Note: the PDK is modified. The flow below ran on ASAP7 with modified .lib files, in which the cells' delays, pin capacitances and power were randomly rescaled. The results are therefore not those of the original ASAP7. The other PDK files (.lef, .gds, wire RC) are unchanged.

==> config.mk <==
export PLATFORM = asap7
export DESIGN_NAME = quad_encoder_emulator_flat
export DESIGN_NICKNAME = d
export VERILOG_FILES = /design/src/rtl/quad_encoder_emulator_if.sv /design/src/rtl/quad_encoder_emulator.sv /design/src/flat_wrapper.sv
export SDC_FILE = /design/constraint.sdc
export NUM_CORES = 1
export LEC_CHECK = 0
export BUFFER_PORTS_ARGS = -buffer_cell BUFx2_ASAP7_75t_R
export CORE_MARGIN = 1
export CORE_UTILIZATION = 45
export CORNER = WC
export DETAILED_ROUTE_END_ITERATION = 8
export GPL_ROUTABILITY_DRIVEN = 0
export PLACE_DENSITY = 0.68
export SLEW_MARGIN = 0
export SYNTH_ARGS = -nofsm -noshare
export SYNTH_HDL_FRONTEND = slang
export SYNTH_SLANG_ARGS = --single-unit
export WC_NLDM_LIB_FILES = /design/modified/asap7sc7p5t_AO_RVT_SS_nldm_211120.lib /design/modified/asap7sc7p5t_INVBUF_RVT_SS_nldm_220122.lib /design/modified/asap7sc7p5t_OA_RVT_SS_nldm_211120.lib /design/modified/asap7sc7p5t_SIMPLE_RVT_SS_nldm_211120.lib /design/modified/asap7sc7p5t_SEQ_RVT_SS_nldm_220123.lib
==> constraint.sdc <==
# times in ps, capacitances in fF
create_clock -name clk_10k -period 610 [get_ports clk_10k]
set_input_delay 122 -clock clk_10k [delete_from_list [all_inputs] [get_ports clk_10k]]
set_output_delay 122 -clock clk_10k [all_outputs]
set_load 5 [all_outputs]
==> src/rtl/quad_encoder_emulator_if.sv <==
// Command handshake and pin bundle between an encoder-emulation requester and the emulator.
// The requester drives the command fields and abort; the emulator returns the pins and status.
interface quad_encoder_emulator_if;
    logic       cmd_valid;
    logic       cmd_ready;
    logic       cmd_sel;
    logic       cmd_dir;
    logic [7:0] cmd_steps;
    logic       abort;
    logic [3:0] encoder;
    logic       busy;
    logic       done;
    logic [7:0] steps_done;

    modport master (
        output cmd_valid, cmd_sel, cmd_dir, cmd_steps, abort,
        input  cmd_ready, encoder, busy, done, steps_done
    );

    modport slave (
        input  cmd_valid, cmd_sel, cmd_dir, cmd_steps, abort,
        output cmd_ready, encoder, busy, done, steps_done
    );
endinterface

==> src/rtl/quad_encoder_emulator.sv <==
// Emits N quadrature detents on one of two encoder pin pairs per accepted command.
// Each phase is held PHASE_CYC cycles so the downstream debounce always sees a clean level.
module quad_encoder_emulator #(
    parameter int PHASE_CYC = 40
) (
    input  logic                    clk_10k,
    input  logic                    rst,
    quad_encoder_emulator_if.slave  bus
);
    localparam logic [9:0] LP_RELOAD = 10'(PHASE_CYC - 1);

    typedef enum logic [2:0] {
        S_IDLE,
        S_PH1,
        S_PH2,
        S_PH3,
        S_PH4,
        S_ZDONE
    } state_t;

    state_t     r_state;
    state_t     w_state_nxt;
    logic [9:0] r_timer;
    logic       r_go;
    logic       r_abort;
    logic       r_sel;
    logic       r_dir;
    logic [7:0] r_steps;
    logic [7:0] r_steps_done;
    logic [3:0] r_enc;
    logic       r_busy;
    logic       r_done;

    logic       w_ready;
    logic       w_fire;
    logic       w_ph_end;
    logic       w_last;
    logic [3:0] w_enc_nxt;
    logic       w_done_nxt;

    function automatic logic [1:0] f_pins(input state_t s, input logic dir);
        logic [1:0] v;
        v = 2'b00;
        case (s)
            S_PH1:   v = dir ? 2'b10 : 2'b01;
            S_PH2:   v = 2'b11;
            S_PH3:   v = dir ? 2'b01 : 2'b10;
            default: v = 2'b00;
        endcase
        return v;
    endfunction

    // r_go delays the start by one edge so pins first move on the edge after acceptance
    assign w_ready  = (r_state == S_IDLE) && !r_go && !rst;
    assign w_fire   = bus.cmd_valid && w_ready;
    assign w_ph_end = (r_timer == 10'd0);
    assign w_last   = (({1'b0, r_steps_done} + 9'd1) == {1'b0, r_steps}) || r_abort || bus.abort;

    always_comb begin
        w_state_nxt = r_state;
        w_enc_nxt   = 4'b0000;
        w_done_nxt  = 1'b0;
        unique case (r_state)
            S_IDLE:  if (r_go) w_state_nxt = (r_steps == 8'd0) ? S_ZDONE : S_PH1;
            S_PH1:   if (w_ph_end) w_state_nxt = S_PH2;
            S_PH2:   if (w_ph_end) w_state_nxt = S_PH3;
            S_PH3:   if (w_ph_end) w_state_nxt = S_PH4;
            S_PH4:   if (w_ph_end) w_state_nxt = w_last ? S_IDLE : S_PH1;
            S_ZDONE: w_state_nxt = S_IDLE;
            default: w_state_nxt = S_IDLE;
        endcase
        if (r_sel) w_enc_nxt = {2'b00, f_pins(w_state_nxt, r_dir)};
        else       w_enc_nxt = {f_pins(w_state_nxt, r_dir), 2'b00};
        w_done_nxt = ((r_state == S_PH4) && (w_state_nxt == S_IDLE)) || (w_state_nxt == S_ZDONE);
    end

    always_ff @(posedge clk_10k) begin
        if (rst) begin
            r_state      <= S_IDLE;
            r_timer      <= 10'd0;
            r_go         <= 1'b0;
            r_abort      <= 1'b0;
            r_steps_done <= 8'd0;
            r_enc        <= 4'b0000;
            r_busy       <= 1'b0;
            r_done       <= 1'b0;
        end else begin
            r_state <= w_state_nxt;
            r_enc   <= w_enc_nxt;
            r_done  <= w_done_nxt;
            r_busy  <= (w_state_nxt != S_IDLE) || w_fire;
            r_go    <= w_fire;
            if (w_state_nxt != r_state) r_timer <= LP_RELOAD;
            else if (!w_ph_end)         r_timer <= r_timer - 10'd1;
            if (w_fire)                                  r_abort <= 1'b0;
            else if (r_state != S_IDLE && bus.abort)     r_abort <= 1'b1;
            if (w_fire)                                  r_steps_done <= 8'd0;
            else if (r_state == S_PH4 && w_ph_end)       r_steps_done <= r_steps_done + 8'd1;
        end
    end

    // Command fields are held from acceptance onward and ignore later input changes
    always_ff @(posedge clk_10k) begin
        if (w_fire) begin
            r_sel   <= bus.cmd_sel;
            r_dir   <= bus.cmd_dir;
            r_steps <= bus.cmd_steps;
        end
    end

    assign bus.cmd_ready  = w_ready;
    assign bus.encoder    = r_enc;
    assign bus.busy       = r_busy;
    assign bus.done       = r_done;
    assign bus.steps_done = r_steps_done;
endmodule
==> src/flat_wrapper.sv <==
// flat-port wrapper written by rule: the top's interface ports become plain ports
module quad_encoder_emulator_flat 
#(
    parameter int PHASE_CYC = 40
)
  (clk_10k, rst, bus_cmd_valid, bus_cmd_sel, bus_cmd_dir, bus_cmd_steps, bus_abort, bus_cmd_ready, bus_encoder, bus_busy, bus_done, bus_steps_done);
  quad_encoder_emulator_if bus_i ();
  input  logic clk_10k;
  input  logic rst;
  input wire logic [$bits(bus_i.cmd_valid)-1:0] bus_cmd_valid;
  input wire logic [$bits(bus_i.cmd_sel)-1:0] bus_cmd_sel;
  input wire logic [$bits(bus_i.cmd_dir)-1:0] bus_cmd_dir;
  input wire logic [$bits(bus_i.cmd_steps)-1:0] bus_cmd_steps;
  input wire logic [$bits(bus_i.abort)-1:0] bus_abort;
  output wire logic [$bits(bus_i.cmd_ready)-1:0] bus_cmd_ready;
  output wire logic [$bits(bus_i.encoder)-1:0] bus_encoder;
  output wire logic [$bits(bus_i.busy)-1:0] bus_busy;
  output wire logic [$bits(bus_i.done)-1:0] bus_done;
  output wire logic [$bits(bus_i.steps_done)-1:0] bus_steps_done;
  assign bus_i.cmd_valid = bus_cmd_valid;
  assign bus_i.cmd_sel = bus_cmd_sel;
  assign bus_i.cmd_dir = bus_cmd_dir;
  assign bus_i.cmd_steps = bus_cmd_steps;
  assign bus_i.abort = bus_abort;
  assign bus_cmd_ready = bus_i.cmd_ready;
  assign bus_encoder = bus_i.encoder;
  assign bus_busy = bus_i.busy;
  assign bus_done = bus_i.done;
  assign bus_steps_done = bus_i.steps_done;
  quad_encoder_emulator #(.PHASE_CYC(PHASE_CYC)) u_core (.clk_10k(clk_10k), .rst(rst), .bus(bus_i));
endmodule
==> asap7_excerpts/config.mk <==
# Excerpt of asap7/config.mk
# A value set with ?= is a default, which the design's own settings replace.
export DONT_USE_CELLS          = *x1p*_ASAP7* *xp*_ASAP7*
export DONT_USE_CELLS          += SDF* ICG*
export IO_PLACER_H             ?= M4
export IO_PLACER_V             ?= M5
export PLACE_DENSITY ?= 0.60
export MIN_ROUTING_LAYER       ?= M2
export MIN_CLK_ROUTING_LAYER   ?= M4
export MAX_ROUTING_LAYER       ?= M7
==> asap7_excerpts/tech.lef <==
# Excerpt of asap7/lef/asap7_tech_1x_201209.lef
LAYER M2
  TYPE ROUTING ;
  DIRECTION HORIZONTAL ;
  WIDTH 0.018 ;
  PITCH 0.045 0.036 ;
END M2
LAYER M3
  TYPE ROUTING ;
  DIRECTION VERTICAL ;
  PITCH 0.036 ;
  WIDTH 0.018 ;
END M3
LAYER M4
  TYPE ROUTING ;
  DIRECTION HORIZONTAL ;
  PITCH 0.048 ;
  WIDTH 0.024 ;
END M4
LAYER M5
  TYPE ROUTING ;
  DIRECTION VERTICAL ;
  PITCH 0.048 ;
  WIDTH 0.024 ;
END M5
LAYER M6
  TYPE ROUTING ;
  DIRECTION HORIZONTAL ;
  PITCH 0.064 ;
  WIDTH 0.032 ;
END M6
LAYER M7
  TYPE ROUTING ;
  DIRECTION VERTICAL ;
  PITCH 0.064 ;
  WIDTH 0.032 ;
  TYPE ROUTING ;
  DIRECTION VERTICAL ;
END M7
# Excerpt of asap7/lef/asap7sc7p5t_28_R_1x_220121a.lef
SITE asap7sc7p5t
  CLASS CORE ;
  SIZE 0.054 BY 0.270 ;
END asap7sc7p5t
==> asap7_excerpts/setRC.tcl <==
# Excerpt of asap7/setRC.tcl
# kohm/um and fF/um, for estimates until the routed wires are extracted.
set_layer_rc -layer M2 -resistance 4.62311E-02 -capacitance 1.84542E-01
set_layer_rc -layer M3 -resistance 3.63251E-02 -capacitance 1.53955E-01
set_layer_rc -layer M4 -resistance 2.03083E-02 -capacitance 1.89434E-01
set_layer_rc -layer M5 -resistance 1.93005E-02 -capacitance 1.71593E-01
set_layer_rc -layer M6 -resistance 1.18619E-02 -capacitance 1.76146E-01
set_layer_rc -layer M7 -resistance 1.25311E-02 -capacitance 1.47030E-01
set_wire_rc -signal -resistance 3.23151E-02 -capacitance 1.73323E-01
set_wire_rc -clock -resistance 5.13971E-02 -capacitance 1.44549E-01
==> asap7_excerpts/modified/cells.lib <==
/* modified .lib (not the original values) */
/* An excerpt, not the whole library; the values are the modified ones that the flow read. It holds,
   for a selection of cell families, the type with the most total area after synthesis (run 1). Some
   cells of the worst setup path after layout (run 1) are included. Delay tables are given for some
   arcs of that path, cut to the rows and columns near its slews and loads. Where several tables fit
   an arc's edges, the slowest sets its delay; tables that set no delay on this path are left out.
   The other tables are samples, cut to their first index points. Units and nominal conditions, the
   same in each file, are given once. Everything else is left out. */
/* /design/modified/asap7sc7p5t_AO_RVT_SS_nldm_211120.lib (modified) */
library (asap7sc7p5t_AO_RVT_SS_nldm_211120) {
  delay_model : table_lookup;
  capacitive_load_unit (1,ff);
  leakage_power_unit : "1pW";
  time_unit : "1ps";
  voltage_unit : "1V";
  nom_voltage : 0.63;
  lu_table_template (delay_template_7x7_x1) {
    variable_1 : input_net_transition;
    variable_2 : total_output_net_capacitance;
  }
  cell (AO21x1_ASAP7_75t_R) {
    area : 0.08748;
    leakage_power () {
      value : 2154.02;
    }
    pin (Y) {
      direction : output;
      function : "(A1 * A2) + (B)";
    }
    pin (A1) {
      direction : input;
      capacitance : 0.39617;
      rise_capacitance : 0.39617;
      fall_capacitance : 0.390436;
    }
    pin (A2) {
      direction : input;
      capacitance : 0.406754;
      rise_capacitance : 0.406571;
      fall_capacitance : 0.406754;
    }
    pin (B) {
      direction : input;
      capacitance : 0.407439;
      rise_capacitance : 0.404513;
      fall_capacitance : 0.407439;
    }
  }
  cell (AO221x2_ASAP7_75t_R) {
    area : 0.16038;
    pin (Y) {
      direction : output;
      function : "(A1 * A2) + (B1 * B2) + (C)";
      timing () {
        related_pin : "B1";
        timing_sense : positive_unate;
        timing_type : combinational;
        when : "(A1 * !A2 * B2 * !C)";
        cell_fall (delay_template_7x7_x1) {
          index_1 ("10, 20, 40, 80");
          index_2 ("2.88, 5.76");
          values ( \
            "75.9649, 88.9332", \
            "78.8652, 91.8248", \
            "85.4161, 98.4022", \
            "99.4593, 112.414" \
          );
        }
      }
    }
    pin (A1) {
      direction : input;
      capacitance : 0.336096;
      rise_capacitance : 0.332881;
      fall_capacitance : 0.336096;
    }
    pin (A2) {
      direction : input;
      capacitance : 0.31152;
      rise_capacitance : 0.310987;
      fall_capacitance : 0.31152;
    }
    pin (B1) {
      direction : input;
      capacitance : 0.372345;
      rise_capacitance : 0.372116;
      fall_capacitance : 0.372345;
    }
    pin (B2) {
      direction : input;
      capacitance : 0.346953;
      rise_capacitance : 0.346953;
      fall_capacitance : 0.344034;
    }
    pin (C) {
      direction : input;
      capacitance : 0.344815;
      rise_capacitance : 0.341801;
      fall_capacitance : 0.344815;
    }
  }
  cell (AO32x1_ASAP7_75t_R) {
    area : 0.11664;
    pin (Y) {
      direction : output;
      function : "(A1 * A2 * A3) + (B1 * B2)";
      timing () {
        related_pin : "A3";
        timing_sense : positive_unate;
        timing_type : combinational;
        when : "(A1 * A2 * B1 * !B2)";
        cell_fall (delay_template_7x7_x1) {
          index_1 ("40, 80, 160");
          index_2 ("0.72, 1.44, 2.88");
          values ( \
            "68.4851, 75.2662, 86.4896", \
            "80.3941, 87.3216, 98.5176", \
            "97.5277, 104.859, 116.676" \
          );
        }
      }
    }
    pin (A1) {
      direction : input;
      capacitance : 0.359573;
      rise_capacitance : 0.357362;
      fall_capacitance : 0.359573;
    }
    pin (A2) {
      direction : input;
      capacitance : 0.294798;
      rise_capacitance : 0.294798;
      fall_capacitance : 0.292732;
    }
    pin (A3) {
      direction : input;
      capacitance : 0.331989;
      rise_capacitance : 0.331989;
      fall_capacitance : 0.329047;
    }
    pin (B1) {
      direction : input;
      capacitance : 0.319852;
      rise_capacitance : 0.319852;
      fall_capacitance : 0.319671;
    }
    pin (B2) {
      direction : input;
      capacitance : 0.287282;
      rise_capacitance : 0.287282;
      fall_capacitance : 0.284056;
    }
  }
}
/* /design/modified/asap7sc7p5t_INVBUF_RVT_SS_nldm_220122.lib (modified) */
library (asap7sc7p5t_INVBUF_RVT_SS_nldm_211120) {
  lu_table_template (delay_template_7x7_x1) {
    variable_1 : input_net_transition;
    variable_2 : total_output_net_capacitance;
  }
  power_lut_template (power_template_7x7_x1) {
    variable_1 : input_transition_time;
    variable_2 : total_output_net_capacitance;
  }
  cell (BUFx2_ASAP7_75t_R) {
    area : 0.0729;
    leakage_power () {
      value : 3884.95;
    }
    pin (Y) {
      direction : output;
      function : "A";
      timing () {
        related_pin : "A";
        timing_sense : positive_unate;
        timing_type : combinational;
        cell_rise (delay_template_7x7_x1) {
          index_1 ("5, 10, 20");
          index_2 ("1.44, 2.88, 5.76");
          values ( \
            "22.4545, 27.3284, 36.2162", \
            "24.1999, 29.0956, 37.8919", \
            "27.5052, 32.3568, 41.2527" \
          );
        }
      }
      internal_power () {
        related_pin : "A";
        rise_power (power_template_7x7_x1) {
          index_1 ("5, 10");
          index_2 ("1.44, 2.88");
          values ( \
            "0.156105, 0.163215", \
            "0.153947, 0.160819" \
          );
        }
      }
    }
    pin (A) {
      direction : input;
      capacitance : 0.49637;
      rise_capacitance : 0.49637;
      fall_capacitance : 0.496248;
    }
  }
  cell (INVx1_ASAP7_75t_R) {
    area : 0.04374;
    leakage_power () {
      value : 1251.67;
    }
    pin (Y) {
      direction : output;
      function : "!A";
      timing () {
        related_pin : "A";
        timing_sense : negative_unate;
        timing_type : combinational;
        cell_rise (delay_template_7x7_x1) {
          index_1 ("5, 10, 20");
          index_2 ("0.72, 1.44");
          values ( \
            "10.3335, 15.2082", \
            "12.1737, 17.0821", \
            "15.8184, 20.83" \
          );
        }
      }
    }
    pin (A) {
      direction : input;
      capacitance : 0.590341;
      rise_capacitance : 0.590341;
      fall_capacitance : 0.589674;
    }
  }
}
/* /design/modified/asap7sc7p5t_OA_RVT_SS_nldm_211120.lib (modified) */
library (asap7sc7p5t_OA_RVT_SS_nldm_211120) {
  lu_table_template (delay_template_7x7_x1) {
    variable_1 : input_net_transition;
    variable_2 : total_output_net_capacitance;
  }
  cell (OA21x2_ASAP7_75t_R) {
    area : 0.10206;
    leakage_power () {
      value : 4941.45;
    }
    pin (Y) {
      direction : output;
      function : "(A1 * B) + (A2 * B)";
      timing () {
        related_pin : "A1";
        timing_sense : positive_unate;
        timing_type : combinational;
        cell_rise (delay_template_7x7_x1) {
          index_1 ("5, 10");
          index_2 ("1.44, 2.88");
          values ( \
            "25.6677, 30.5996", \
            "26.9691, 31.9078" \
          );
        }
      }
    }
    pin (A1) {
      direction : input;
      capacitance : 0.405274;
      rise_capacitance : 0.401581;
      fall_capacitance : 0.405274;
    }
    pin (A2) {
      direction : input;
      capacitance : 0.42891;
      rise_capacitance : 0.42891;
      fall_capacitance : 0.428295;
    }
    pin (B) {
      direction : input;
      capacitance : 0.41997;
      rise_capacitance : 0.41997;
      fall_capacitance : 0.415182;
    }
  }
}
/* /design/modified/asap7sc7p5t_SIMPLE_RVT_SS_nldm_211120.lib (modified) */
library (asap7sc7p5t_SIMPLE_RVT_SS_nldm_211120) {
  lu_table_template (delay_template_7x7_x1) {
    variable_1 : input_net_transition;
    variable_2 : total_output_net_capacitance;
  }
  power_lut_template (power_template_7x7_x1) {
    variable_1 : input_transition_time;
    variable_2 : total_output_net_capacitance;
  }
  cell (AND3x1_ASAP7_75t_R) {
    area : 0.08748;
    leakage_power () {
      value : 2095.84;
    }
    pin (Y) {
      direction : output;
      function : "(A * B * C)";
      timing () {
        related_pin : "A";
        timing_sense : positive_unate;
        timing_type : combinational;
        cell_rise (delay_template_7x7_x1) {
          index_1 ("5, 10, 20");
          index_2 ("0.72, 1.44");
          values ( \
            "44.9846, 53.1679", \
            "46.6826, 54.8177", \
            "50.5749, 58.7339" \
          );
        }
      }
      internal_power () {
        related_pin : "C";
        rise_power (power_template_7x7_x1) {
          index_1 ("5, 10, 20");
          index_2 ("0.72, 1.44");
          values ( \
            "0.0904635, 0.0938252", \
            "0.0883046, 0.0915916", \
            "0.0852973, 0.0883762" \
          );
        }
      }
    }
    pin (A) {
      direction : input;
      capacitance : 0.416988;
      rise_capacitance : 0.415755;
      fall_capacitance : 0.416988;
    }
    pin (B) {
      direction : input;
      capacitance : 0.388461;
      rise_capacitance : 0.388461;
      fall_capacitance : 0.381508;
    }
    pin (C) {
      direction : input;
      capacitance : 0.387861;
      rise_capacitance : 0.387861;
      fall_capacitance : 0.379564;
    }
  }
  cell (MAJx2_ASAP7_75t_R) {
    area : 0.13122;
    leakage_power () {
      value : 4977.7;
    }
    pin (Y) {
      direction : output;
      function : "(A * B) + (A * C) + (B * C)";
      timing () {
        related_pin : "A";
        timing_sense : positive_unate;
        timing_type : combinational;
        cell_rise (delay_template_7x7_x1) {
          index_1 ("5, 10");
          index_2 ("1.44, 2.88");
          values ( \
            "26.9535, 31.9596", \
            "28.2501, 33.2422" \
          );
        }
      }
    }
    pin (A) {
      direction : input;
      capacitance : 0.522527;
      rise_capacitance : 0.522258;
      fall_capacitance : 0.522527;
    }
    pin (B) {
      direction : input;
      capacitance : 0.983456;
      rise_capacitance : 0.97556;
      fall_capacitance : 0.983456;
    }
    pin (C) {
      direction : input;
      capacitance : 0.829664;
      rise_capacitance : 0.829664;
      fall_capacitance : 0.828059;
    }
  }
  cell (NAND2x1_ASAP7_75t_R) {
    area : 0.08748;
    leakage_power () {
      value : 2723.13;
    }
    pin (Y) {
      direction : output;
      function : "(!A) + (!B)";
      timing () {
        related_pin : "A";
        timing_sense : negative_unate;
        timing_type : combinational;
        cell_rise (delay_template_7x7_x1) {
          index_1 ("5, 10, 20");
          index_2 ("0.72, 1.44");
          values ( \
            "15.851, 20.8772", \
            "17.5921, 22.6614", \
            "21.3383, 26.3768" \
          );
        }
      }
    }
    pin (A) {
      direction : input;
      capacitance : 0.897152;
      rise_capacitance : 0.897152;
      fall_capacitance : 0.865647;
    }
    pin (B) {
      direction : input;
      capacitance : 0.896711;
      rise_capacitance : 0.896621;
      fall_capacitance : 0.896711;
    }
  }
  cell (NOR2x1_ASAP7_75t_R) {
    area : 0.08748;
    leakage_power () {
      value : 3191.97;
    }
    pin (Y) {
      direction : output;
      function : "(!A * !B)";
      timing () {
        related_pin : "A";
        timing_sense : negative_unate;
        timing_type : combinational;
        cell_rise (delay_template_7x7_x1) {
          index_1 ("5, 10");
          index_2 ("0.72, 1.44");
          values ( \
            "18.2676, 24.3592", \
            "20.4056, 26.5424" \
          );
        }
      }
    }
    pin (A) {
      direction : input;
      capacitance : 0.996617;
      rise_capacitance : 0.967878;
      fall_capacitance : 0.996617;
    }
    pin (B) {
      direction : input;
      capacitance : 1.01299;
      rise_capacitance : 1.01299;
      fall_capacitance : 1.01117;
    }
  }
  cell (OR3x1_ASAP7_75t_R) {
    area : 0.08748;
    leakage_power () {
      value : 2619.79;
    }
    pin (Y) {
      direction : output;
      function : "(A) + (B) + (C)";
      timing () {
        related_pin : "C";
        timing_sense : positive_unate;
        timing_type : combinational;
        cell_fall (delay_template_7x7_x1) {
          index_1 ("20, 40");
          index_2 ("1.44, 2.88");
          values ( \
            "55.4376, 65.0979", \
            "59.3592, 68.9866" \
          );
        }
      }
    }
    pin (A) {
      direction : input;
      capacitance : 0.472294;
      rise_capacitance : 0.472294;
      fall_capacitance : 0.471658;
    }
    pin (B) {
      direction : input;
      capacitance : 0.439377;
      rise_capacitance : 0.433706;
      fall_capacitance : 0.439377;
    }
    pin (C) {
      direction : input;
      capacitance : 0.439825;
      rise_capacitance : 0.432141;
      fall_capacitance : 0.439825;
    }
  }
  cell (OR5x1_ASAP7_75t_R) {
    area : 0.11664;
    pin (Y) {
      direction : output;
      function : "(A) + (B) + (C) + (D) + (E)";
      timing () {
        related_pin : "B";
        timing_sense : positive_unate;
        timing_type : combinational;
        cell_fall (delay_template_7x7_x1) {
          index_1 ("20, 40, 80");
          index_2 ("1.44, 2.88, 5.76");
          values ( \
            "78.2767, 90.2358, 109.605", \
            "82.2142, 94.1568, 113.499", \
            "90.7318, 102.74, 122.038" \
          );
        }
      }
      timing () {
        related_pin : "C";
        timing_sense : positive_unate;
        timing_type : combinational;
        cell_fall (delay_template_7x7_x1) {
          index_1 ("10, 20, 40");
          index_2 ("0.72, 1.44");
          values ( \
            "73.0544, 80.6339", \
            "75.0381, 82.5981", \
            "78.6592, 86.2419" \
          );
        }
      }
    }
    pin (A) {
      direction : input;
      capacitance : 0.41543;
      rise_capacitance : 0.41543;
      fall_capacitance : 0.413639;
    }
    pin (B) {
      direction : input;
      capacitance : 0.373876;
      rise_capacitance : 0.368513;
      fall_capacitance : 0.373876;
    }
    pin (C) {
      direction : input;
      capacitance : 0.372547;
      rise_capacitance : 0.365565;
      fall_capacitance : 0.372547;
    }
    pin (D) {
      direction : input;
      capacitance : 0.373648;
      rise_capacitance : 0.365424;
      fall_capacitance : 0.373648;
    }
    pin (E) {
      direction : input;
      capacitance : 0.405636;
      rise_capacitance : 0.396562;
      fall_capacitance : 0.405636;
    }
  }
  cell (XNOR2x1_ASAP7_75t_R) {
    area : 0.17496;
    pin (Y) {
      direction : output;
      function : "(A * B) + (!A * !B)";
      timing () {
        related_pin : "A";
        timing_sense : positive_unate;
        timing_type : combinational;
        when : "B";
        cell_fall (delay_template_7x7_x1) {
          index_1 ("20, 40");
          index_2 ("0.72, 1.44");
          values ( \
            "39.4268, 43.785", \
            "47.183, 51.706" \
          );
        }
      }
    }
    pin (A) {
      direction : input;
      capacitance : 1.29558;
      rise_capacitance : 1.28447;
      fall_capacitance : 1.29558;
    }
    pin (B) {
      direction : input;
      capacitance : 1.30379;
      rise_capacitance : 1.29843;
      fall_capacitance : 1.30379;
    }
  }
  cell (XNOR2x2_ASAP7_75t_R) {
    area : 0.16038;
    leakage_power () {
      value : 7871.9;
    }
    pin (Y) {
      direction : output;
      function : "(A * B) + (!A * !B)";
    }
    pin (A) {
      direction : input;
      capacitance : 0.839038;
      rise_capacitance : 0.838281;
      fall_capacitance : 0.839038;
    }
    pin (B) {
      direction : input;
      capacitance : 0.798676;
      rise_capacitance : 0.798676;
      fall_capacitance : 0.719493;
    }
  }
}
/* /design/modified/asap7sc7p5t_SEQ_RVT_SS_nldm_220123.lib (modified) */
library (asap7sc7p5t_SEQ_RVT_SS_nldm_220123) {
  lu_table_template (delay_template_7x7) {
    variable_1 : input_net_transition;
    variable_2 : total_output_net_capacitance;
  }
  power_lut_template (passive_power_template_7x1) {
    variable_1 : input_transition_time;
  }
  cell (DFFHQNx1_ASAP7_75t_R) {
    area : 0.2916;
    leakage_power () {
      value : 6957.61;
    }
    pin (QN) {
      direction : output;
      function : "IQN";
      timing () {
        related_pin : "CLK";
        timing_sense : non_unate;
        timing_type : rising_edge;
        cell_fall (delay_template_7x7) {
          index_1 ("40, 80");
          index_2 ("1.44, 2.88, 5.76");
          values ( \
            "111.883, 128.239, 152.059", \
            "125.171, 141.52, 165.338" \
          );
        }
      }
    }
    pin (CLK) {
      direction : input;
      capacitance : 0.473436;
      rise_capacitance : 0.473361;
      fall_capacitance : 0.473436;
      internal_power () {
        when : "(!D * !QN)";
        fall_power (passive_power_template_7x1) {
          index_1 ("5, 10, 20");
          values ( \
            "0.631823, 0.628879, 0.623143" \
          );
        }
      }
    }
    pin (D) {
      direction : input;
      capacitance : 0.55621;
      rise_capacitance : 0.55621;
      fall_capacitance : 0.549776;
    }
    ff (IQN,IQNN) {
      clocked_on : "CLK";
      next_state : "!D";
    }
  }
}
# results with the modified .lib
==> The excerpt's cells in the synthesized netlist (run 1) <==
{ "synth_cells_by_type": {"columns": ["cell", "n", "area_um2"], "rows": [
  ["DFFHQNx1", 39, 11.372],
  ["BUFx2", 38, 2.770],
  ["AND3x1", 26, 2.274],
  ["XNOR2x2", 14, 2.245],
  ["AO21x1", 20, 1.750],
  ["INVx1", 28, 1.225],
  ["NOR2x1", 12, 1.050],
  ["NAND2x1", 11, 0.962],
  ["OA21x2", 8, 0.816],
  ["OR3x1", 7, 0.612],
  ["AO32x1", 3, 0.350],
  ["OR5x1", 3, 0.350],
  ["MAJx2", 2, 0.262],
  ["XNOR2x1", 1, 0.175],
  ["other types (19)", 71, 8.209],
  ["total", 283, 34.423]
]} }

==> Slew, load and delay along the final worst setup path (run 1) <==
With extracted wires. A load is pins plus wire; the timer also models wire resistance, so a delay can differ from the table's value at that load.
{ "layout_launch": {"path_type": "register to register", "launch_clk_at_ps": 74.3} }
{ "layout_path_arcs": {"columns": ["cell", "arc", "edges", "input_wire_delay_ps", "in_slew_ps", "load_fF", "cell_delay_ps", "out_arrival_ps"], "rows": [
  ["DFFHQNx1", "CLK -> QN", "rise -> fall", 0.0, 56.3, 3.00, 134.5, 208.8],
  ["OR5x1", "B -> Y", "fall -> fall", 0.2, 70.5, 1.66, 90.5, 299.6],
  ["OR3x1", "C -> Y", "fall -> fall", 0.2, 39.7, 2.07, 63.4, 363.2],
  ["XNOR2x1", "A -> Y", "fall -> fall", 0.1, 36.7, 0.47, 44.4, 407.6],
  ["OR5x1", "C -> Y", "fall -> fall", 0.0, 20.3, 1.31, 81.3, 488.9],
  ["AO221x2", "B1 -> Y", "fall -> fall", 0.1, 34.9, 5.47, 95.0, 584.0],
  ["AO32x1", "A3 -> Y", "fall -> fall", 0.9, 57.7, 0.72, 73.8, 658.7]
]} }
{ "layout_capture": {"arrival_time_ps": 658.8, "t_required_ps": 685.7, "slack_ps": 27.0} }

# results with the modified .lib
==> impl_results.md, run 1 <==
- Status: finished clean
- DR DRC count: 0
- Wire per inst: roughly 1.6 um
- Sink Count: 39
- Int Pwr: 0.251 mW
- Final instance area: 37.9 um2
- VDD IR max: between 1.5 and 2 mV
- Syn avg cell area: 0.122 um2
- Area Growth Syn to Fin: 10.0%
- Fin crit share: between 90 and 100%
- Initial Utilization: 45.8%
- Reg power frac: about 41%
- Unique masters post-synth: 33
- Ys async rst share: 0%
- Switching share of power: between 20% and 30%
- Number of global-route vias before repair: 2135
- PD cells: around 9400 nW/um2
- M2 Track Usage GR: approximately 14%
- Crit end category: register
- Largest family of logic cells by synthesized area: simple AND/OR/NAND/NOR gates
- Post-synthesis sequential area ratio: approximately a third
- CTS tree: done
- Synth warnings: 1
- Compound-Gate Fraction of Synth Area: between 15 and 20%
- Simple-Gate Fraction of Synth Area: a little over a quarter
- Utilization after layout: between 50% and 60%
- Crit path DAT: between 600 and 700 ps
- Adder-cell area share of the yosys netlist: less than 1%
- Routed vias/inst: just over 6
- # nets final: around 310
- Total gr overflow: 0
- CP max FO: 10
- Mapped Cells: ~280
- GRT Max-Usage Layer: M2
- Worst min path class: in -> reg
- Minimum clock period: slightly below 600 ps
- Placed insts: 357
- First DRT Iteration DRCs: 76
- CTS root buffer: BUFx2
- RSZ-0062 raised after global routing: no
- Setup TNS: 0 ps
- Non-filler cells, final: 365
- First-pass DRT Iterations: 3
- M3 Usage GRT: 12.9%
- Slew of the pin with the lowest slew margin: 161 ps
- Clock-pin transition on the worst setup and hold timing paths: roughly 56 ps
- R2r setup slk: around 27 ps
- M4 Resource Use GR: about 2.4%
- Largest net degree at the start of global routing: 16
- Yosys reg bits: 39
- Share of layout cells above drive strength 1: between 30% and 40%
- CTS Hold Bufs: 0
- Max Cap Viol: 0
- Antenna-violating nets left: 0
- Xor/xnor cell area share of the yosys netlist: 9.36%
- Worst Skew: 8.57 ps
- Post-Syn Area: between 30 and 40 um2
- Crit Path Class: reg -> reg
- Dpl cell area: around 37 um2
- Leak: approximately 940 nW
- Htree depth: 2
- Final slew viol count: 0
- Total GRT Usage: approximately 6.4%
- Net Sw Power: 0.103 mW
- Antenna Cells: 0
- Hold slack: 58.6 ps
- Synth Net Count: between 200 and 300
- Routed WL: between 500 and 600 um
- CTS Buf Count: 5
- Post-DP HPWL: 455 um
- I/O pins: 29
- Predominant post-synthesis flop cell: DFFHQNx1
- # port buffers: 28
- # rows: 32
- Post-CTS Setup Bufs: 0
- Die height: approximately 11 um
- Fmax: 1720 MHz
- WP data required: slightly below 700 ps
- Normalized max-slew margin: between 40% and 50%
- Comb power frac: 50.3%
- CTS resizes: 0
- DIE AREA: roughly 120 um2
- Startpoint Class: register
- Horiz. Die Dim: about 11 um
- Clk Latency, worst-skew pair: around 74 ps
- Vias: approximately 2300
- Global-route wire length before repair: roughly 940 um
- Final Hold Violating Endpoints: 0
- Part of the power in the clock network: between 8 and 9%
- Final setup vio count: 0
- Max clock buf depth: 2
- Core footprint: 75.1 um2
## routing by layer
layer / vias to the layer above / wire length, um
M6: 0 / 0
M2: 1204 / 227
M3: 85 / 284
M4: 18 / 42
M7: - / 0
M5: 0 / 14
M1: 963 / -
## power groups by stage
stage               clock (mW)  sequential (mW)  combinational, mW
floorplan                    0            0.152              0.166
global placement             0            0.149              0.176
detailed placement           0            0.149              0.177
CTS                     0.0322            0.145              0.178
global route            0.0338            0.146              0.186
finish                  0.0316            0.145              0.178
## critical path, stage by stage, from the launching register on
cell and delay [ps]:
DFFHQNx1 135, OR5x1 91, OR3x1 63, XNOR2x1 44, OR5x1 81, AO221x2 95
AO32x1 74
## cell type report
cell class | count | area (um2)
clock buffer | 6 | 0.437
clock inverter | 2 | 0.160
fill | 390 | 37.2
inverter | 28 | 1.22
multi-input combinational | 174 | 18.7
sequential | 39 | 11.4
tap | 64 | 1.87
timing repair buffer | 52 | 4.14
## cell usage in the layout (no fill, tap or decap), types with 4 or more instances in the layout
cell type | synthesis | layout
AND2x2 | 19 | 19
AND3x1 | 26 | 26
AND4x1 | 10 | 9
AO21x1 | 20 | 20
AOI21x1 | 6 | 6
BUFx2 | 38 | 34
BUFx3 | 3 | 24
DFFHQNx1 | 39 | 39
INVx1 | 28 | 28
NAND2x1 | 11 | 11
NOR2x1 | 12 | 12
OA21x2 | 8 | 8
OAI21x1 | 4 | 4
OR3x1 | 7 | 7
XNOR2x2 | 14 | 14
XOR2x2 | 5 | 5
## final timing paths
check                                   startpoint                                to  depth (start not counted)
min                               bus_cmd_steps[2]       u_core.r_steps[2]$_DFFE_PP_                          2
max          u_core.bus.steps_done[2]$_SDFFE_PP0P_  u_core.bus.encoder[3]$_SDFF_PP0_                          6
min reg2reg            u_core.r_abort$_SDFFE_PP0P_       u_core.r_abort$_SDFFE_PP0P_                          2
max reg2reg  u_core.bus.steps_done[2]$_SDFFE_PP0P_  u_core.bus.encoder[3]$_SDFF_PP0_                          6
## cell usage after synthesis (3+ instances only)
cell,instances,area [um2]
BUFx2,38,2.77
NOR2x1,12,1.05
OAI22x1,3,0.437
XNOR2x2,14,2.25
XOR2x2,5,0.802
BUFx3,3,0.262
AOI21x1,6,0.700
OR4x1,3,0.306
DFFHQNx1,39,11.4
AND2x2,19,1.66
OR2x2,3,0.262
OR5x1,3,0.350
AND3x1,26,2.27
AO21x1,20,1.75
INVx1,28,1.22
OA21x2,8,0.816
AO32x1,3,0.350
OAI21x1,4,0.467
AND4x1,10,1.02
NAND2x1,11,0.962
OR3x1,7,0.612
## registers in the layout, indices dropped and copies added, names as in the netlist
name	count
u_core.r_state	3
u_core.r_sel	1
u_core.bus.busy	1
u_core.r_go	1
u_core.bus.done	1
u_core.r_steps	8
u_core.bus.encoder	4
u_core.r_timer	10
u_core.r_abort	1
u_core.bus.steps_done	8
u_core.r_dir	1
## kinds of logic after synthesis
logic type / after synthesis
compound gates: 53
xor+xnor: 20
fa+ha+maj: 2
buf+inv: 70
flops: 39
simple gates: 99
## through the flow
stage | total power, mW | setup WS [ps]
floorplan | 0.318 | -6.33
global placement | 0.325 | 34.8
detailed placement | 0.327 | 23.7
CTS | 0.355 | 14.8
global route | 0.366 | 12.3
finish | 0.355 | 27.0
Note: power is estimated with default switching activity, not from simulation.
==> inputs of run 2 (changes only) <==
- BUFFER_PORTS_ARGS: -buffer_cell BUFx2_ASAP7_75t_R -> default
- CTS_BUF_LIST: default -> BUFx4_ASAP7_75t_R
- DONT_BUFFER_PORTS: default -> 1
- PLACE_DENSITY: 0.68 -> default
# results with the modified .lib
==> impl_results.md, run 2 (same netlist as run 1, synthesis figures left out) <==
- Sink Count: 39
- Routed WL: around 600 um
- Hold Path Origin: bus_cmd_steps[2]
- M4 wire len: ~48 um
- Post-DP HPWL: 457 um
- Area Growth Syn to Fin: 5.80%
- R2r setup slk: about 24 ps
- Worst R2R Start: u_core.bus.steps_done[4]$_SDFFE_PP0P_
- Startpoint Class: register
- Initial Utilization: between 40% and 50%
- Total gr overflow: 0
- Worst Skew: ~5.4 ps
- Horiz. Die Dim: between 10 and 15 um
- # port buffers: 0
- Crit Path Class: reg -> reg
- Commonest non-fill, non-tap cell in the layout: DFFHQNx1
- First DRT Iteration DRCs: 57
- Minimum clock period: between 500 and 600 ps
- Reg power frac: around two fifths
- Vias: about 2200
- DR DRC count: 0
- CP max FO: 10
- Worst path cell trace: OR5x1, OR3x1, XNOR2x1, OR5x1, AO221x1, AO32x1
- Wire per inst: between 1.5 and 2 um
- Max Cap Viol: 0
- DIE AREA: 115 um2
- # rows: 32
- PD cells: 9830 nW/um2
- RR Endpoint: u_core.bus.encoder[3]$_SDFF_PP0_
- Share of layout cells above drive strength 1: 33.1%
- Crit path DAT: approximately 660 ps
- Hold slack: between 40 and 50 ps
- Largest net degree at the start of global routing: 16
- Fillers: ~380
- Routed vias/inst: ~6.6
- Crit end category: register
- Largest Register: u_core.r_timer
- Final setup vio count: 0
- Utilization after layout: about half
- Final Hold Violating Endpoints: 0
- CTS Buf Count: 5
- Antenna Cells: 0
- Final slew viol count: 0
- Crit path largest cell delay: 106 ps
- Switching share of power: slightly below 30%
- CTS root buffer: BUFx4
- CP most frequent cell: OR5x1
- Slew of the pin with the lowest slew margin: 167 ps
- VDD IR max: about 2.2 mV
- Hold depth: 1
- Number of global-route vias before repair: between 2000 and 2500
- Leak: just under 900 nW
- Setup TNS: 0 ps
- Part of the power in the clock network: between 10% and 20%
- Post-CTS Setup Bufs: 0
- Placed insts: roughly 330
- Normalized max-slew margin: roughly 48%
- First-pass DRT Iterations: 4
- Fmax: between 1500 and 2000 MHz
- Reg2reg path depth: 6
- Status: finished clean
- Net Sw Power: 0.104 mW
- Largest register FFs: 10
- Int Pwr: around 0.25 mW
- Final setup slack of the worst path: approximately 24 ps
- # nets final: 291
- Fin crit share: between 90% and 100%
- Die height: about 11 um
- Max clock buf depth: 2
- WP data required: a little under 700 ps
- I/O pins: 29
- RSZ-0062 raised after global routing: no
- Antenna-violating nets left: 0
- Core footprint: 75.1 um2
- Routed wl M3: about 300 um
- M2 WL: 240 um
- Clock-pin transition on the worst setup and hold timing paths: 38 ps
- Non-filler cells, final: 342
- Hold path endpoint: u_core.r_steps[2]$_DFFE_PP_
- Slowest cell on the critical path: DFFHQNx1
- Most frequent cells in the layout: DFFHQNx1 (39), BUFx3 (29), INVx1 (28), AND3x1 (26), AO21x1 (20)
- Global-route wire length before repair: roughly 980 um
- Worst min path class: in -> reg
- Clk Latency, worst-skew pair: ~75 ps
- Dpl ws: 26.6 ps
- Total GRT Usage: between 6 and 7%
- CTS Hold Bufs: 0
- CTS resizes: 0
- CTS tree: done
- Comb power frac: 48.6%
- Htree depth: 2
-- run 2: cell types whose count changed in the layout (fill, tap and decap cells not counted), sizes merged --
| cell | before | now |
|---|---|---|
| BUF | 58 | 34 |
| INV | 30 | 31 |
-- run 2: layer usage --
metal | share of wire [%] | up-vias | global-route usage [%]
M1 | - | 916 | -
M2 | 40 | 1212 | 14.9
M3 | 49 | 98 | 13.4
M4 | 8.1 | 20 | 2.65
M5 | 2.4 | 0 | 1.45
M6 | 0 | 0 | 0
M7 | 0 | - | 0
-- run 2: how the worst max path moves through the flow --
stage	slack, ps	end	start	depth (start not counted)
2_1_floorplan	-6	u_core.bus.encoder[3]$_SDFF_PP0_	u_core.r_timer[0]$_SDFFE_PP0P_	8
3_3_place_gp	39	u_core.bus.encoder[3]$_SDFF_PP0_	u_core.bus.steps_done[4]$_SDFFE_PP0P_	6
3_5_place_dp	27	u_core.bus.encoder[3]$_SDFF_PP0_	u_core.bus.steps_done[4]$_SDFFE_PP0P_	6
4_1_cts	23	u_core.bus.encoder[3]$_SDFF_PP0_	u_core.bus.steps_done[4]$_SDFFE_PP0P_	6
5_1_grt	3	u_core.bus.encoder[3]$_SDFF_PP0_	u_core.bus.steps_done[4]$_SDFFE_PP0P_	6
6_report	24	u_core.bus.encoder[3]$_SDFF_PP0_	u_core.bus.steps_done[4]$_SDFFE_PP0P_	6
-- run 2: per-stage QoR --
step / total power [mW] / area (um2)
after global placement: 0.322 / 35.7
after CTS: 0.359 / 36.4
after floorplan: 0.318 / 34.5
after global routing: 0.369 / 36.4
final: 0.358 / 36.4
after detailed placement: 0.323 / 35.7
-- run 2: area by class of cell --
| cell class | count | area (um2) | area share [%] |
|---|---|---|---|
| Tap cell | 64 | 1.87 | 5.12 |
| Multi-Input combinational cell | 174 | 18.7 | 51.2 |
| Clock inverter | 3 | 0.248 | 0.681 |
| Timing Repair Buffer | 29 | 2.54 | 6.97 |
| Clock buffer | 5 | 0.510 | 1.40 |
| Sequential cell | 39 | 11.4 | 31.2 |
| Inverter | 28 | 1.22 | 3.36 |
-- run 2: power groups by stage --
stage          logic, mW  clock network [mW]  registers, mW
3_3_place_gp       0.173                   0          0.150
3_5_place_dp       0.173                   0          0.150
4_1_cts            0.174              0.0391          0.146
2_1_floorplan      0.166                   0          0.152
5_1_grt            0.181              0.0408          0.147
6_report           0.174              0.0388          0.145
-- run 2: worst max-delay path, delay by kind of cell (launching register included) --
family	cells	cell delay, ps
simple gates	3	249
xor+xnor	1	50
flops	1	106
compound gates	2	178
==> inputs of run 3 (changes only) <==
- BUFFER_PORTS_ARGS: default -> -buffer_cell BUFx2_ASAP7_75t_R
- DONT_BUFFER_PORTS: 1 -> default
- PLACE_DENSITY: default -> 0.68
# results with the modified .lib
==> impl_results.md, run 3 (same netlist as run 1, synthesis figures left out) <==
- Initial Utilization: approximately 46%
- Clk Latency, worst-skew pair: ~74 ps
- CP most frequent cell: OR5x1
- Post-CTS Setup Bufs: 0
- CTS root buffer: BUFx4
- CP max FO: 10
- Crit path largest cell delay: 127 ps
- Core footprint: approximately 75 um2
- Normalized max-slew margin: 49.6%
- DIE AREA: roughly 120 um2
- First-pass DRT Iterations: 3
- Sink Count: 39
- First DRT Iteration DRCs: between 80 and 90
- I/O pins: 29
- Vias: ~2300
- Final setup vio count: 0
- R2r setup slk: approximately 18 ps
- CTS resizes: 0
- Number of global-route vias before repair: about 2100
- Fillers: between 300 and 400
- Most frequent cells in the layout: DFFHQNx1 (39), INVx1 (28), BUFx2 (28), AND3x1 (26), BUFx3 (24)
- RR Endpoint: u_core.bus.encoder[3]$_SDFF_PP0_
- Share of layout cells above drive strength 1: 38.2%
- Crit Path Class: reg -> reg
- Worst Skew: 5.56 ps
- Antenna Cells: 0
- # port buffers: 28
- Hold path endpoint: u_core.r_steps[2]$_DFFE_PP_
- Status: finished clean
- Htree depth: 2
- Final Hold Violating Endpoints: 0
- Max clock buf depth: 2
- # nets final: 314
- Largest register FFs: 10
- Post-DP HPWL: approximately 450 um
- Global-route wire length before repair: approximately 940 um
- Commonest non-fill, non-tap cell in the layout: DFFHQNx1
- Max Cap Viol: 0
- Worst path cell trace: OR5x1, OR3x1, XNOR2x1, OR5x1, AO221x1, AO32x1
- Leak: ~950 nW
- Antenna-violating nets left: 0
- Worst min path class: in -> reg
- Area of the multi-input gates: roughly 19 um2
- CTS Hold Bufs: 0
- Horiz. Die Dim: 10.7 um
- Routed WL: 570 um
- Reg area: between 10 and 15 um2
- Total gr overflow: 0
- Routed vias/inst: roughly 6.3
- Total GRT Usage: around 6.3%
- Final setup slack of the worst path: approximately 18 ps
- Area Growth Syn to Fin: 10.5%
- Die height: 10.7 um
- Wire per inst: around 1.6 um
- Largest Register: u_core.r_timer
- # rows: 32
- Fin crit share: roughly 97%
- WP data required: just under 700 ps
- Hold depth: 2
- Largest net degree at the start of global routing: 16
- Worst R2R Start: u_core.bus.steps_done[2]$_SDFFE_PP0P_
- Crit path DAT: around 660 ps
- Final slew viol count: 0
- RSZ-0062 raised after global routing: no
- Setup TNS: 0 ps
- Crit end category: register
- Clock-pin transition on the worst setup and hold timing paths: between 30 and 40 ps
- VDD IR max: between 2 and 2.5 mV
- Hold Path Origin: bus_cmd_steps[2]
- Worst Setup SP: u_core.bus.steps_done[2]$_SDFFE_PP0P_
- Fmax: around 1700 MHz
- DR DRC count: 0
- Minimum clock period: roughly 590 ps
- Hold slack: between 60 and 70 ps
- Dpl ws: between 20 and 25 ps
- Slowest cell on the critical path: DFFHQNx1
- Startpoint Class: register
- PD cells: 9510 nW/um2
- Reg2reg path depth: 6
- CTS Buf Count: 5
- Slew of the pin with the lowest slew margin: roughly 160 ps
- CTS tree: done
==> run 3: critical path, delay by kind of cell, from the launching register on <==
| family | cells | cell delay (ps) |
|---|---|---|
| and+or+nand+nor | 3 | 235 |
| AOI/OAI and AO/OA | 2 | 180 |
| DFF | 1 | 127 |
| xor gates and xnor gates | 1 | 44 |
==> run 3: per-stage QoR <==
step,utilization [%],area [um2],cells,total power [mW]
2_1_floorplan,-,34.5,283,0.318
3_3_place_gp,49.6,37.3,357,0.325
3_5_place_dp,49.6,37.3,357,0.327
4_1_cts,50.6,38.0,365,0.363
5_1_grt,50.6,38.0,365,0.373
6_report,50.6,38.0,365,0.362
==> run 3: worst max-delay path by stage <==
stage                                  endpoint  slack (ps)
2_1_floorplan  u_core.bus.encoder[3]$_SDFF_PP0_          -6
3_3_place_gp   u_core.bus.encoder[3]$_SDFF_PP0_          35
3_5_place_dp   u_core.bus.encoder[3]$_SDFF_PP0_          24
4_1_cts        u_core.bus.encoder[3]$_SDFF_PP0_          17
5_1_grt            u_core.r_state[0]$_SDFF_PP0_         0.4
6_report       u_core.bus.encoder[3]$_SDFF_PP0_          18
==> run 3: final cells by class <==
cell class / count / share of cell area, %
multi-input combinational: 174 / 49.1
sequential: 39 / 29.9
timing repair buffer: 52 / 10.9
tap: 64 / 4.91
inverter: 28 / 3.22
clock buffer: 6 / 1.61
clock inverter: 2 / 0.422
==> run 3: where the power goes <==
group          switching [mW]  leakage (nW)  internal [mW]
combinational          0.0693           689          0.108
clock                  0.0205          24.8         0.0177
sequential             0.0135           236          0.132
total                   0.103           949          0.257
==> run 3: per-layer routing <==
metal  track usage, %  routed length [um]
M7                  0                   0
M6                  0                   0
M5               1.64                  14
M4               2.30                  41
M3               13.0                 284
M2               13.8                 229
